### config.mk
export PLATFORM = ihp-sg13g2
export DESIGN_NAME = seq_divider_4bit
export DESIGN_NICKNAME = d
export VERILOG_FILES = /design/src/rtl/seq_divider_4bit.sv
export SDC_FILE = /design/constraint.sdc
export NUM_CORES = 1
export LEC_CHECK = 0
export BUFFER_PORTS_ARGS = -buffer_cell sg13g2_buf_1
export CORE_MARGIN = 22
export CORE_UTILIZATION = 40
export DETAILED_ROUTE_END_ITERATION = 8
export GPL_ROUTABILITY_DRIVEN = 0
export REMOVE_ABC_BUFFERS = 1
export SLEW_MARGIN = 5
export SYNTH_ARGS = -nofsm -noshare
export SYNTH_HDL_FRONTEND = slang
export SYNTH_SLANG_ARGS = --single-unit
### constraint.sdc
create_clock -name clk -period 1.4 [get_ports clk]
set_input_delay 0.07 -clock clk [delete_from_list [all_inputs] [get_ports clk]]
set_output_delay 0.07 -clock clk [all_outputs]
set_load 0.005 [all_outputs]
### src/rtl/seq_divider_4bit.sv
// seq_divider_4bit: restoring divider that retires one quotient bit per clock.
// A single WIDTH+1-bit subtractor is reused every iteration.
module seq_divider_4bit #(
    parameter int WIDTH = 4
) (
    input  logic             clk,
    input  logic             rst,
    input  logic             start,
    input  logic [WIDTH-1:0] dividend,
    input  logic [WIDTH-1:0] divisor,
    output logic             busy,
    output logic             done,
    output logic [WIDTH-1:0] quotient,
    output logic [WIDTH-1:0] remainder,
    output logic             div_by_zero
);

    localparam int CW = $clog2(WIDTH + 1);

    typedef enum logic [1:0] {
        S_IDLE,
        S_RUN,
        S_DONE
    } state_t;

    state_t           state_q, state_d;
    logic [WIDTH-1:0] dvd_q, dvd_d;
    logic [WIDTH-1:0] dvs_q, dvs_d;
    logic [WIDTH-1:0] quo_q, quo_d;
    logic [WIDTH-1:0] q_q, q_d;
    logic [WIDTH-1:0] r_q, r_d;
    logic [WIDTH:0]   part_q, part_d;
    logic [CW-1:0]    cnt_q, cnt_d;
    logic             dbz_q, dbz_d;

    logic [WIDTH:0]   shifted;
    logic [WIDTH:0]   diff;
    logic [WIDTH:0]   nxt_part;
    logic [WIDTH-1:0] nxt_quo;
    logic             ge;
    logic             accept;

    // One shift/compare/subtract step on the partial remainder.
    always_comb begin
        shifted  = {part_q[WIDTH-1:0], dvd_q[WIDTH-1]};
        diff     = shifted - {1'b0, dvs_q};
        ge       = (shifted >= {1'b0, dvs_q});
        nxt_part = ge ? diff : shifted;
        nxt_quo  = {quo_q[WIDTH-2:0], ge};
        accept   = start && (state_q != S_RUN);
    end

    always_comb begin
        state_d = state_q;
        dvd_d   = dvd_q;
        dvs_d   = dvs_q;
        quo_d   = quo_q;
        part_d  = part_q;
        cnt_d   = cnt_q;
        q_d     = q_q;
        r_d     = r_q;
        dbz_d   = dbz_q;
        unique case (state_q)
            S_IDLE, S_DONE: begin
                state_d = S_IDLE;
                if (accept) begin
                    if (divisor == '0) begin
                        state_d = S_DONE;
                        q_d     = '1;
                        r_d     = dividend;
                        dbz_d   = 1'b1;
                    end else begin
                        state_d = S_RUN;
                        dvd_d   = dividend;
                        dvs_d   = divisor;
                        part_d  = '0;
                        quo_d   = '0;
                        cnt_d   = CW'(WIDTH);
                    end
                end
            end
            S_RUN: begin
                dvd_d  = {dvd_q[WIDTH-2:0], 1'b0};
                part_d = nxt_part;
                quo_d  = nxt_quo;
                cnt_d  = cnt_q - CW'(1);
                if (cnt_q == CW'(1)) begin
                    state_d = S_DONE;
                    q_d     = nxt_quo;
                    r_d     = nxt_part[WIDTH-1:0];
                    dbz_d   = 1'b0;
                end
            end
            default: state_d = S_IDLE;
        endcase
    end

    always_ff @(posedge clk) begin
        if (rst) begin
            state_q <= S_IDLE;
            dvd_q   <= '0;
            dvs_q   <= '0;
            quo_q   <= '0;
            part_q  <= '0;
            cnt_q   <= '0;
            q_q     <= '0;
            r_q     <= '0;
            dbz_q   <= 1'b0;
        end else begin
            state_q <= state_d;
            dvd_q   <= dvd_d;
            dvs_q   <= dvs_d;
            quo_q   <= quo_d;
            part_q  <= part_d;
            cnt_q   <= cnt_d;
            q_q     <= q_d;
            r_q     <= r_d;
            dbz_q   <= dbz_d;
        end
    end

    assign busy        = (state_q == S_RUN);
    assign done        = (state_q == S_DONE);
    assign quotient    = q_q;
    assign remainder   = r_q;
    assign div_by_zero = dbz_q;

endmodule

# Yosys cells after proc, flatten, opt, wreduce, memory -nomap -nowiden
# Cells that the tools add are included.
[op_classes] bitwise=1 reduce_logical=8 eq_ne=8 order_cmp=1 muxes=29 addsub=2
[op_table] operator="$mux W4" n=11
[op_table] operator="$pmux W4 S2" n=4
[op_table] operator="$mux W3" n=4
[op_table] operator="$pmux W3 S2" n=2
[op_table] operator="$mux W2" n=3
[op_table] operator="$ne A2 B2 Y1 const B" n=3
[op_table] operator="$reduce_and A3 Y1" n=2
[op_table] operator="$ge A5 B4 Y1" n=1
[op_table] operator="$logic_not A4 Y1" n=1
[op_table] operator="$ne A2 B1 Y1 const B" n=2
[op_table] operator="$pmux W2 S2" n=1
[op_table] operator="$reduce_and A4 Y1" n=1
[op_table] operator="$sub A4 B4 Y4" n=1
[op_table] operator="$eq A3 B1 Y1 const B" n=1
[op_table] operator="$mux W1" n=3
[op_table] operator="$sub A3 B1 Y3 const B" n=1
[op_table] operator="$eq A2 B1 Y1 const B" n=1
[op_table] operator="$eq A2 B2 Y1 const B" n=1
[op_table] operator="$logic_not A2 Y1" n=1
[op_table] operator="$pmux W1 S2" n=1
[op_table] operator="$reduce_bool A2 Y1" n=1
[op_table] operator="$reduce_or A2 Y1" n=1
[op_table] operator="$logic_and A1 B1 Y1" n=1
[op_table] operator="$not A1 Y1" n=1
[totals] reg_bits=29 input_bits=11 wordCells=58

# Depth between registers and ports, before layout
# Gate-level depths: netlist (run 1).
[logic_depth] depth_word=4 depth_mapped=7

# Worst setup path before layout (run 1)
# No wires, ideal clock.
[synth_path] path_type="register to register" startpoint="register part_q[0]" endpoint="register r_q[1], in the netlist remainder[1]" path_stages_with_launch=6 t_arrival_ps=1030 synth_period_minus_slack_ps=1152 required_time_ps=1279 slack_ps=248 n_path_buf=0 cell_sequence="dfrbpq_1 -> nor2b_2 -> o21ai_1 -> a221oi_1 -> a221oi_1 -> or3_1"
[synth_via] elab_chain_cells=4 word_cells_on_any_way=5
[synth_lines] item="from (decl)" line_no="32" text="logic [WIDTH:0] part_q, part_d;"
[synth_lines] item="from (signal assigned)" line_no="114" text="part_q <= part_d;"
[synth_lines] item="$sub A4 B4 Y4 / $ge A5 B4 Y1 (equally long branches)" line_no="46, 47"
[synth_lines] item="$mux W4 *" line_no="48" text="nxt_part = ge ? diff : shifted;"
[synth_lines] item="$mux W4 *" line_no="87" text="if (cnt_q == CW'(1)) begin"
[synth_lines] item="$pmux W4 S2 *" line_no="63" text="unique case (state_q)"
[synth_lines] item="to (signal assigned)" line_no="117" text="r_q <= r_d;"
[synth_lines] item="to (decl)" line_no="31" text="logic [WIDTH-1:0] r_q, r_d;"
# Every way passes the cells marked *; elsewhere a longest branch is shown, timed or not. The select of a mux whose other input is x is not followed.
# A chain may end at the register's enable or synchronous reset.

# Worst setup path after layout (run 1)
# Ends and elaborated chain as after synthesis.

==> impl_metrics.prom, run 1 <==
# TYPE chip_impl_metric gauge
chip_impl_metric{name="ant_nets_after_route",unit=""} 0
chip_impl_metric{name="n_antenna_cell",unit=""} 0
chip_impl_info{name="r2r_path_end",value="remainder[1]"} 1
chip_impl_metric{name="final_layout_size_suffix_gt1_frac",unit=""} 0.0630
chip_impl_info{name="synth_top_cell_by_area",value="dfrbpq_1"} 1
chip_impl_metric{name="power.combinational.fraction",unit=""} 0.107
chip_impl_metric{name="io_pins",unit=""} 22
chip_impl_metric{name="max_slew.worst_pin.slew",unit="ns"} 0.312
chip_impl_metric{name="die_w",unit="um"} 130
chip_impl_metric{name="max_cap_viol_count",unit=""} 0
chip_impl_metric{name="ys_warn_count",unit=""} 1
chip_impl_info{name="cts_tree",value="done"} 1
chip_impl_metric{name="timing.fmax",unit="MHz"} 789
chip_impl_info{name="critPathLaunchType",value="register"} 1
chip_impl_metric{name="routed-via-count",unit=""} 1421
chip_impl_metric{name="detailedRoute.firstIterationViolations",unit=""} 90
chip_impl_metric{name="worst-endpoint-arrival",unit="ns"} 1.37
chip_impl_metric{name="cts_hold_repair.buffers",unit=""} 0
chip_impl_info{name="ys_top_cells_by_count",value="dfrbpq_1, nor2_1, a21oi_1, o21ai_1, nand3_1"} 1
chip_impl_info{name="clockRootBuffer",value="buf_4"} 1
chip_impl_metric{name="path_clk_slew",unit="ns"} 0.04
chip_impl_metric{name="hold_depth",unit=""} 3
chip_impl_metric{name="synth_cell_types",unit=""} 30
chip_impl_info{name="timing.setup.critical_path_class",value="register to register"} 1
chip_impl_metric{name="track_usage",unit=""} 0.0470
chip_impl_metric{name="power_switching_share",unit=""} 0.183
chip_impl_metric{name="grt.overflow.total",unit=""} 0
chip_impl_metric{name="number_of_placement_rows",unit=""} 22
chip_impl_metric{name="core_area",unit="um^2"} 7110
chip_impl_metric{name="max_fanout_violation_count",unit=""} 0
chip_impl_info{name="run_status",value="finished clean"} 1
chip_impl_metric{name="post_synth_inst_count",unit=""} 188
chip_impl_info{name="hold_removal_path_class",value="input pin to register"} 1
chip_impl_metric{name="cts_inserted_buffers",unit=""} 9
chip_impl_metric{name="grt_max_degree",unit=""} 9
chip_impl_metric{name="synth-seq-area-share",unit=""} 0.485
chip_impl_metric{name="setup_total_negative_slack",unit="ns"} 0
chip_impl_info{name="r2r-start",value="part_q[0]"} 1
chip_impl_metric{name="post_synth_top_area_share",unit=""} 0.485
chip_impl_metric{name="synth_seq_cells",unit=""} 29
chip_impl_info{name="timing.hold.worst.start",value="divisor[0]"} 1
chip_impl_metric{name="detail_route.wirelength",unit="um"} 5360
chip_impl_info{name="hold-path-endpoint",value="dvs_q[0]"} 1
chip_impl_metric{name="cellPowerDensity",unit="nW/um^2"} 530
chip_impl_metric{name="clock_power_share",unit=""} 0.238
chip_impl_metric{name="die_h",unit="um"} 130
chip_impl_metric{name="final-setup-viol-count",unit=""} 0
chip_impl_metric{name="setup.reg_to_reg.worst_slack",unit="ns"} 0.13
chip_impl_metric{name="initial_utilization",unit=""} 0.413
chip_impl_metric{name="post_cts.repair.setup_buffers",unit=""} 0
chip_impl_metric{name="number_of_nets_in_the_layout",unit=""} 264
chip_impl_metric{name="first_global_vias",unit=""} 1478
chip_impl_metric{name="drc",unit=""} 0
chip_impl_metric{name="via_per_inst",unit=""} 5.59
chip_impl_metric{name="ctsResizeCount",unit=""} 0
chip_impl_info{name="synth.top_cells.by_area",value="dfrbpq_1, a21oi_1, nor2_1, o21ai_1, nand3_1"} 1
chip_impl_metric{name="slew_headroom",unit=""} 0.875
chip_impl_info{name="unrepaired_setup_endpoints_after_global_routing",value="false"} 1
chip_impl_metric{name="maxSlewViolCount",unit=""} 0
chip_impl_metric{name="p_sw",unit="uW"} 338
chip_impl_metric{name="final.min_clock_period",unit="ns"} 1.27
chip_impl_metric{name="finalPower",unit="uW"} 1840
chip_impl_metric{name="timing.reg2reg.worst_path_depth",unit=""} 5
chip_impl_metric{name="static-leakage-power",unit="uW"} 0.236
chip_impl_metric{name="skew_final",unit="ns"} 0.00676
chip_impl_metric{name="seq_power_share",unit=""} 0.655
chip_impl_metric{name="worstPathMaxFanout",unit=""} 7
chip_impl_metric{name="fin_crit_sh",unit=""} 0.906
chip_impl_info{name="most_frequently_used_flop_master_after_synthesis",value="dfrbpq_1"} 1
chip_impl_metric{name="avgSynthCellArea",unit="um^2"} 15.6
chip_impl_info{name="crit_path_end_kind",value="register"} 1
chip_impl_info{name="post-synth-top-count-cell",value="dfrbpq_1"} 1
chip_impl_metric{name="drt_first_pass_iters",unit=""} 4
chip_impl_metric{name="post_synth_instance_area",unit="um^2"} 2930
chip_impl_metric{name="routedWlPerCell",unit="um"} 21.1
chip_impl_metric{name="number_of_antenna_violations_at_the_first_check_in_global_routing",unit=""} 0
chip_impl_metric{name="place_hpwl",unit="um"} 4240
chip_impl_metric{name="clkLatencyLatePin",unit="ns"} 0.22
chip_impl_metric{name="cts_max_level",unit=""} 3
chip_impl_metric{name="die_area",unit="um^2"} 16800
chip_impl_metric{name="first_pass_grt_wire_length",unit="um"} 8840
chip_impl_metric{name="cellInternalPower",unit="uW"} 1510
chip_impl_metric{name="report.final.hold_viol_count",unit=""} 0
chip_impl_metric{name="syn2layout_area_growth",unit="%"} 18.6
chip_impl_metric{name="worst_ep_required_time",unit="ns"} 1.50
chip_impl_metric{name="sinks_on_the_clock_net",unit=""} 29
chip_impl_metric{name="num_tap_cells",unit=""} 0
chip_impl_metric{name="numPortBuffers",unit=""} 21
chip_impl_metric{name="irDropWorstVdd",unit="mV"} 4.17
chip_impl_metric{name="max-clock-path-buffers",unit=""} 2
## flip-flops by register name, summed over array words and instances (netlist names)
name	count
dvd_q	4
cnt_q	3
quo_q	3
state_q	2
part_q	4
quotient	4
remainder	4
div_by_zero	1
dvs_q	4
## worst max-delay path: stages (launching register included)
cell	delay, ns
dfrbpq_1	0.24
nor2b_2	0.14
o21ai_1	0.14
a221oi_1	0.31
a221oi_1	0.16
or3_1	0.17
## placed cells by master, fill, tap and decap left out, types with 2 or more instances in the layout
cell type	netlist	layout
dfrbpq_1	29	29
a21oi_1	16	16
nand2b_1	9	9
a221oi_1	4	4
nand4_1	2	2
tiehi	1	29
mux2_1	5	5
xnor2_1	2	2
nor3_1	11	11
a22oi_1	5	5
nor2_1	19	19
buf_4	0	10
nand3_1	12	12
buf_1	8	34
and3_1	2	2
inv_1	10	13
or3_1	2	2
nor2b_2	3	3
o21ai_1	14	14
nor2b_1	5	5
and4_1	3	3
or2_1	3	3
nor4_1	6	6
nand2_1	9	9
## area by class of cell
class                           instances  area (um^2)
Fill cell                             436         3630
Sequential cell                        29         1420
Multi-Input combinational cell        138         1370
Timing Repair Buffer                   36          270
Tie cell                               29          210
Clock buffer                            9          131
Inverter                               10         54.4
Clock inverter                          3         16.3
## power groups by stage
| stage | Combinational (uW) | Sequential [uW] | Clock, uW |
|---|---|---|---|
| global placement | 198 | 1220 | 0 |
| global route | 224 | 1210 | 489 |
| detailed placement | 197 | 1220 | 0 |
| finish | 198 | 1210 | 439 |
| floorplan | 132 | 1210 | 0 |
| CTS | 199 | 1210 | 451 |
## worst max-delay path by stage
stage / startpoint / end / slack (ns) / cells after the start
floorplan: state_q[0] / cnt_q[2] / 0.007 / 6
global placement: dvd_q[3] / remainder[3] / 0.19 / 5
detailed placement: part_q[0] / remainder[1] / 0.16 / 5
CTS: part_q[0] / remainder[1] / 0.14 / 5
global route: state_q[0] / part_q[3] / 0.01 / 6
finish: part_q[0] / remainder[1] / 0.13 / 5
## layer usage
metal   wire (um)  global-route usage  vias to the layer above
Metal1          -                   -                      789
Metal2       3020               0.123                      612
Metal3       2240              0.0718                       20
Metal4        103                   0                        0
Metal5          0                   0                        -
## through the flow
stage / util / hold slack, ns / instance area, um^2 / instances / setup slack, ns
global route: 0.489 / 0.0181 / 3480 / 254 / 0.0136
detailed placement: 0.469 / 0.262 / 3330 / 242 / 0.158
global placement: 0.469 / 0.263 / 3330 / 242 / 0.188
floorplan: - / 0.123 / 3060 / 206 / 0.00659
finish: 0.489 / 0.0393 / 3480 / 254 / 0.132
CTS: 0.489 / 0.0282 / 3480 / 254 / 0.139
## kinds of logic after synthesis
kind of cell	share of synthesized area
AOI/OAI and AO/OA	0.135
xor gates and xnor gates	0.0149
buffers and inverters	0.0446
DFF	0.485
muxes	0.0377
other	0.00248
and+or+nand+nor	0.280
Note: power is estimated with default switching activity, not from simulation.
==> inputs of run 2 (changes only) <==
==> constraint.sdc (replaced) <==
create_clock -name clk -period 1.5 [get_ports clk]
set_input_delay 0.075 -clock clk [delete_from_list [all_inputs] [get_ports clk]]
set_output_delay 0.075 -clock clk [all_outputs]
set_load 0.005 [all_outputs]
==> run 2 against run 1 <==
Against the previous run:
- routed wire length rose by 1.6%
- largest cell class unchanged
- cell area fell by 0.68%
- worst hold slack improved by 0.014 ns
==> impl_metrics.prom, run 2 (synthesis gave the netlist of run 1 again) <==
# TYPE chip_impl_metric gauge
chip_impl_metric{name="clkLatencyLatePin",unit="ns"} 0.22
chip_impl_info{name="critPathLaunchType",value="register"} 1
chip_impl_metric{name="numPortBuffers",unit=""} 21
chip_impl_metric{name="max-clock-path-buffers",unit=""} 2
chip_impl_metric{name="fillCellCount",unit=""} 445
chip_impl_info{name="timing.hold.worst.start",value="divisor[0]"} 1
chip_impl_metric{name="maxSlewViolCount",unit=""} 0
chip_impl_metric{name="core_area",unit="um^2"} 7110
chip_impl_info{name="crit_path_end_kind",value="register"} 1
chip_impl_metric{name="drc",unit=""} 0
chip_impl_metric{name="number_of_nets_in_the_layout",unit=""} 262
chip_impl_metric{name="multi_input_area",unit="um^2"} 1370
chip_impl_metric{name="sinks_on_the_clock_net",unit=""} 29
chip_impl_metric{name="die_h",unit="um"} 130
chip_impl_metric{name="n_antenna_cell",unit=""} 0
chip_impl_metric{name="dpl_cell_area",unit="um^2"} 3310
chip_impl_metric{name="final_layout_size_suffix_gt1_frac",unit=""} 0.0556
chip_impl_info{name="unrepaired_setup_endpoints_after_global_routing",value="false"} 1
chip_impl_metric{name="die_w",unit="um"} 130
chip_impl_info{name="timing.setup.critical_path_class",value="register to register"} 1
chip_impl_metric{name="number_of_antenna_violations_at_the_first_check_in_global_routing",unit=""} 0
chip_impl_info{name="clockRootBuffer",value="buf_4"} 1
chip_impl_info{name="r2r_path_end",value="remainder[1]"} 1
chip_impl_metric{name="track_usage",unit=""} 0.0477
chip_impl_metric{name="place.detailed.instances",unit=""} 240
chip_impl_metric{name="final-setup-viol-count",unit=""} 0
chip_impl_metric{name="place_hpwl",unit="um"} 4230
chip_impl_metric{name="initial_utilization",unit=""} 0.413
chip_impl_metric{name="report.final.hold_viol_count",unit=""} 0
chip_impl_metric{name="final_area",unit="um^2"} 3450
chip_impl_metric{name="cts_inserted_buffers",unit=""} 9
chip_impl_metric{name="number_of_placement_rows",unit=""} 22
chip_impl_metric{name="io_pins",unit=""} 22
chip_impl_metric{name="slew_headroom",unit=""} 0.849
chip_impl_info{name="cts_tree",value="done"} 1
chip_impl_metric{name="cts_max_level",unit=""} 3
chip_impl_metric{name="max_slew.worst_pin.slew",unit="ns"} 0.379
chip_impl_metric{name="timing.reg2reg.worst_path_depth",unit=""} 5
chip_impl_metric{name="routedWlPerCell",unit="um"} 21.6
chip_impl_metric{name="first_pass_grt_wire_length",unit="um"} 8920
chip_impl_metric{name="worst-endpoint-arrival",unit="ns"} 1.47
chip_impl_metric{name="detailedRoute.firstIterationViolations",unit=""} 57
chip_impl_metric{name="ff_latch_area",unit="um^2"} 1420
chip_impl_metric{name="final.min_clock_period",unit="ns"} 1.37
chip_impl_metric{name="cellPowerDensity",unit="nW/um^2"} 498
chip_impl_metric{name="syn2layout_area_growth",unit="%"} 17.8
chip_impl_metric{name="grt.overflow.total",unit=""} 0
chip_impl_info{name="layout_common_cells",value="buf_1, dfrbpq_1, tiehi, nor2_1, a21oi_1"} 1
chip_impl_metric{name="cts_hold_repair.buffers",unit=""} 0
chip_impl_metric{name="ctsResizeCount",unit=""} 0
chip_impl_info{name="final_common_cell",value="buf_1"} 1
chip_impl_info{name="run_status",value="finished clean"} 1
chip_impl_metric{name="post_cts.repair.setup_buffers",unit=""} 0
chip_impl_metric{name="ant_nets_after_route",unit=""} 0
chip_impl_metric{name="static-leakage-power",unit="uW"} 0.238
chip_impl_metric{name="fin_crit_sh",unit=""} 0.911
chip_impl_metric{name="irDropWorstVdd",unit="mV"} 3.84
chip_impl_metric{name="drt_first_pass_iters",unit=""} 4
chip_impl_metric{name="setup.reg_to_reg.worst_slack",unit="ns"} 0.13
chip_impl_metric{name="stdcell_count",unit=""} 252
chip_impl_metric{name="worst_ep_required_time",unit="ns"} 1.61
chip_impl_metric{name="grt_max_degree",unit=""} 9
chip_impl_info{name="r2r-start",value="part_q[0]"} 1
chip_impl_metric{name="timing.fmax",unit="MHz"} 732
chip_impl_info{name="hold-path-endpoint",value="dvs_q[0]"} 1
chip_impl_metric{name="setup_total_negative_slack",unit="ns"} 0
chip_impl_metric{name="first_global_vias",unit=""} 1478
chip_impl_metric{name="max_fanout_violation_count",unit=""} 0
chip_impl_metric{name="path_clk_slew",unit="ns"} 0.04
chip_impl_metric{name="finalPower",unit="uW"} 1720
chip_impl_metric{name="num_tap_cells",unit=""} 0
chip_impl_metric{name="worstPathMaxFanout",unit=""} 7
chip_impl_metric{name="via_per_inst",unit=""} 5.64
chip_impl_metric{name="max_cap_viol_count",unit=""} 0
chip_impl_metric{name="detail_route.wirelength",unit="um"} 5440
chip_impl_metric{name="die_area",unit="um^2"} 16800
chip_impl_metric{name="hold_depth",unit=""} 3
chip_impl_info{name="hold_removal_path_class",value="input pin to register"} 1
chip_impl_metric{name="skew_final",unit="ns"} 0.00323
chip_impl_metric{name="routed-via-count",unit=""} 1422
-- run 2: cell count changes in the layout (fill, tap and decap cells not counted), sizes merged --
cell	previous run	this run
buf	45	43
-- run 2: power breakdown --
part | internal [uW] | switching, uW | total (uW)
registers | 1100 | 23.3 | 1130
logic | 74.2 | 109 | 183
clock network | 224 | 184 | 408
total | 1400 | 316 | 1720
-- run 2: metrics by stage --
stage                     worst slack [ns]  utilization  hold slack (ns)
final                                0.133        0.486           0.0534
after global routing                0.0363        0.486           0.0485
after CTS                            0.125        0.486           0.0450
after detailed placement             0.141        0.465            0.281
after global placement               0.248        0.465            0.275
after floorplan                      0.107            -            0.128
-- run 2: how the worst max path moves through the flow --
stage / start / end / slack (ns) / cells after the start
2_1_floorplan: state_q[0] / cnt_q[2] / 0.11 / 6
3_3_place_gp: part_q[0] / remainder[1] / 0.25 / 5
3_5_place_dp: part_q[0] / remainder[1] / 0.14 / 5
4_1_cts: part_q[0] / remainder[1] / 0.13 / 5
5_1_grt: part_q[0] / remainder[1] / 0.04 / 5
6_report: part_q[0] / remainder[1] / 0.13 / 5
-- run 2: area by class of cell --
class | instances | share of cell area
Inverter | 10 | 0.0158
Clock buffer | 9 | 0.0378
Multi-Input combinational cell | 138 | 0.398
Tie cell | 29 | 0.0610
Sequential cell | 29 | 0.411
Clock inverter | 3 | 0.00473
Timing Repair Buffer | 34 | 0.0715
-- run 2: layer usage --
| layer | GRT usage | wire (um) |
|---|---|---|
| Metal5 | 0 | 21 |
| Metal4 | 0 | 65 |
| Metal3 | 0.0739 | 2340 |
| Metal2 | 0.123 | 3020 |
-- run 2: critical path, cell delays in order, from the launching register on --
cell and delay (ns):
dfrbpq_1 0.24, nor2b_2 0.14, o21ai_1 0.14, a221oi_1 0.37, a221oi_1 0.19, or3_1 0.17
==> inputs of run 3 (changes only) <==
--- a/config.mk
+++ b/config.mk
@@ -6,6 +6,7 @@
 export NUM_CORES = 1
 export LEC_CHECK = 0
 export BUFFER_PORTS_ARGS = -buffer_cell sg13g2_buf_1
+export CORE_ASPECT_RATIO = 0.75
 export CORE_MARGIN = 22
 export CORE_UTILIZATION = 40
 export DETAILED_ROUTE_END_ITERATION = 8
==> run 3 against run 2 <==
Against the previous run:
- final cell count is 0.40% higher
- clock power is 1% higher
- critical endpoint unchanged
- worst hold slack worse by 0.0092 ns
- critical path depth stayed put
- non-clock buffer count is 1 higher
- largest cell class unchanged
==> impl_metrics.prom, run 3 (synthesis gave the netlist of run 1 again) <==
# TYPE chip_impl_metric gauge
chip_impl_metric{name="final_layout_size_suffix_gt1_frac",unit=""} 0.0553
chip_impl_metric{name="place_hpwl",unit="um"} 4320
chip_impl_info{name="unrepaired_setup_endpoints_after_global_routing",value="false"} 1
chip_impl_metric{name="timing.fmax",unit="MHz"} 753
chip_impl_metric{name="path_clk_slew",unit="ns"} 0.04
chip_impl_metric{name="track_usage",unit=""} 0.0501
chip_impl_metric{name="setup_total_negative_slack",unit="ns"} 0
chip_impl_metric{name="cts_max_level",unit=""} 3
chip_impl_metric{name="syn2layout_area_growth",unit="%"} 18.0
chip_impl_metric{name="grt.overflow.total",unit=""} 0
chip_impl_metric{name="first_global_vias",unit=""} 1533
chip_impl_metric{name="multi_input_area",unit="um^2"} 1370
chip_impl_metric{name="fillCellCount",unit=""} 428
chip_impl_metric{name="slew_headroom",unit=""} 0.858
chip_impl_metric{name="wl_metal3",unit="um"} 2490
chip_impl_metric{name="initial_utilization",unit=""} 0.415
chip_impl_metric{name="die_w",unit="um"} 143
chip_impl_info{name="layout_common_cells",value="buf_1, dfrbpq_1, tiehi, nor2_1, a21oi_1"} 1
chip_impl_metric{name="max-clock-path-buffers",unit=""} 2
chip_impl_metric{name="stdcell_count",unit=""} 253
chip_impl_metric{name="number_of_antenna_violations_at_the_first_check_in_global_routing",unit=""} 0
chip_impl_metric{name="io_pins",unit=""} 22
chip_impl_info{name="critPathLaunchType",value="register"} 1
chip_impl_metric{name="final-setup-viol-count",unit=""} 0
chip_impl_metric{name="ant_nets_after_route",unit=""} 0
chip_impl_metric{name="cts_hold_repair.buffers",unit=""} 0
chip_impl_metric{name="number_of_placement_rows",unit=""} 19
chip_impl_metric{name="fin_crit_sh",unit=""} 0.886
chip_impl_metric{name="routed-via-count",unit=""} 1406
chip_impl_metric{name="place.detailed.instances",unit=""} 241
chip_impl_metric{name="report.final.hold_viol_count",unit=""} 0
chip_impl_metric{name="setup.reg_to_reg.worst_slack",unit="ns"} 0.17
chip_impl_metric{name="worst-endpoint-arrival",unit="ns"} 1.43
chip_impl_metric{name="via_per_inst",unit=""} 5.56
chip_impl_metric{name="core_area",unit="um^2"} 7070
chip_impl_metric{name="post_cts.repair.setup_buffers",unit=""} 0
chip_impl_metric{name="worst_slack",unit="ns"} 0.172
chip_impl_info{name="crit_path_end_kind",value="register"} 1
chip_impl_metric{name="sinks_on_the_clock_net",unit=""} 29
chip_impl_info{name="clockRootBuffer",value="buf_4"} 1
chip_impl_metric{name="die_area",unit="um^2"} 16900
chip_impl_metric{name="skew_final",unit="ns"} 0.00565
chip_impl_metric{name="irDropWorstVdd",unit="mV"} 5.01
chip_impl_metric{name="first_pass_grt_wire_length",unit="um"} 9180
chip_impl_metric{name="cts_inserted_buffers",unit=""} 9
chip_impl_metric{name="drt_first_pass_iters",unit=""} 4
chip_impl_metric{name="number_of_nets_in_the_layout",unit=""} 263
chip_impl_metric{name="max_cap_viol_count",unit=""} 0
chip_impl_metric{name="die_h",unit="um"} 118
chip_impl_info{name="run_status",value="finished clean"} 1
chip_impl_info{name="hold_removal_path_class",value="input pin to register"} 1
chip_impl_metric{name="detail_route.wirelength.metal2",unit="um"} 2860
chip_impl_metric{name="ff_latch_area",unit="um^2"} 1420
chip_impl_metric{name="max_fanout_violation_count",unit=""} 0
chip_impl_metric{name="worst_ep_required_time",unit="ns"} 1.60
chip_impl_metric{name="detailedRoute.firstIterationViolations",unit=""} 79
chip_impl_info{name="cts_tree",value="done"} 1
chip_impl_metric{name="n_antenna_cell",unit=""} 0
chip_impl_info{name="final_common_cell",value="buf_1"} 1
chip_impl_metric{name="drc",unit=""} 0
chip_impl_metric{name="worstPathMaxFanout",unit=""} 7
chip_impl_metric{name="detail_route.wirelength",unit="um"} 5500
chip_impl_info{name="timing.setup.critical_path_class",value="register to register"} 1
chip_impl_metric{name="max_slew.worst_pin.slew",unit="ns"} 0.357
chip_impl_metric{name="ctsResizeCount",unit=""} 0
chip_impl_metric{name="routedWlPerCell",unit="um"} 21.8
chip_impl_metric{name="clkLatencyLatePin",unit="ns"} 0.22
chip_impl_metric{name="static-leakage-power",unit="uW"} 0.237
chip_impl_metric{name="cellPowerDensity",unit="nW/um^2"} 499
chip_impl_metric{name="num_tap_cells",unit=""} 0
chip_impl_metric{name="grt_max_degree",unit=""} 9
chip_impl_metric{name="maxSlewViolCount",unit=""} 0
chip_impl_metric{name="numPortBuffers",unit=""} 21
chip_impl_metric{name="metal4WireLength",unit="um"} 150
chip_impl_metric{name="final.min_clock_period",unit="ns"} 1.33
chip_impl_metric{name="preCtsSetupSlack",unit="ns"} 0.199
[run 3: metal layers]
metal	up-vias	global-route usage	share of wire
Metal1	786	-	-
Metal2	600	0.123	0.52
Metal3	20	0.0821	0.45
Metal4	0	0	0.027
Metal5	-	0	0
[run 3: final timing paths]
check / cells after the start / from / to
worst min register to register: 2 / quotient[1] / quotient[1]
worst min-delay path: 3 / divisor[0] / dvs_q[0]
worst max register to register: 5 / part_q[0] / remainder[1]
worst max-delay path: 5 / part_q[0] / remainder[1]
[run 3: critical path, stage by stage, from the launching register on]
cell	delay [ns]
dfrbpq_1	0.24
nor2b_2	0.15
o21ai_1	0.13
a221oi_1	0.35
a221oi_1	0.17
or3_1	0.17
[run 3: report_power, final]
part	internal (uW)	total [uW]	switching [uW]
Combinational	74.8	184	110
Sequential	1100	1130	23.3
Clock	225	414	189
Total	1400	1720	322
[run 3: cell type report]
cell class                      instances  area share
Tie cell                               29      0.0608
Inverter                               10      0.0157
Clock buffer                            9      0.0378
Clock inverter                          3     0.00472
Sequential cell                        29       0.411
Multi-Input combinational cell        138       0.397
Timing Repair Buffer                   35      0.0734
[run 3: through the flow]
step	cell area (um^2)	hold WS (ns)	total power (uW)	util
3_3_place_gp	3310	0.275	1320	0.469
5_1_grt	3460	0.0536	1790	0.490
3_5_place_dp	3310	0.276	1320	0.469
4_1_cts	3460	0.0384	1740	0.490
2_1_floorplan	3060	0.128	1250	-
6_report	3460	0.0443	1720	0.490
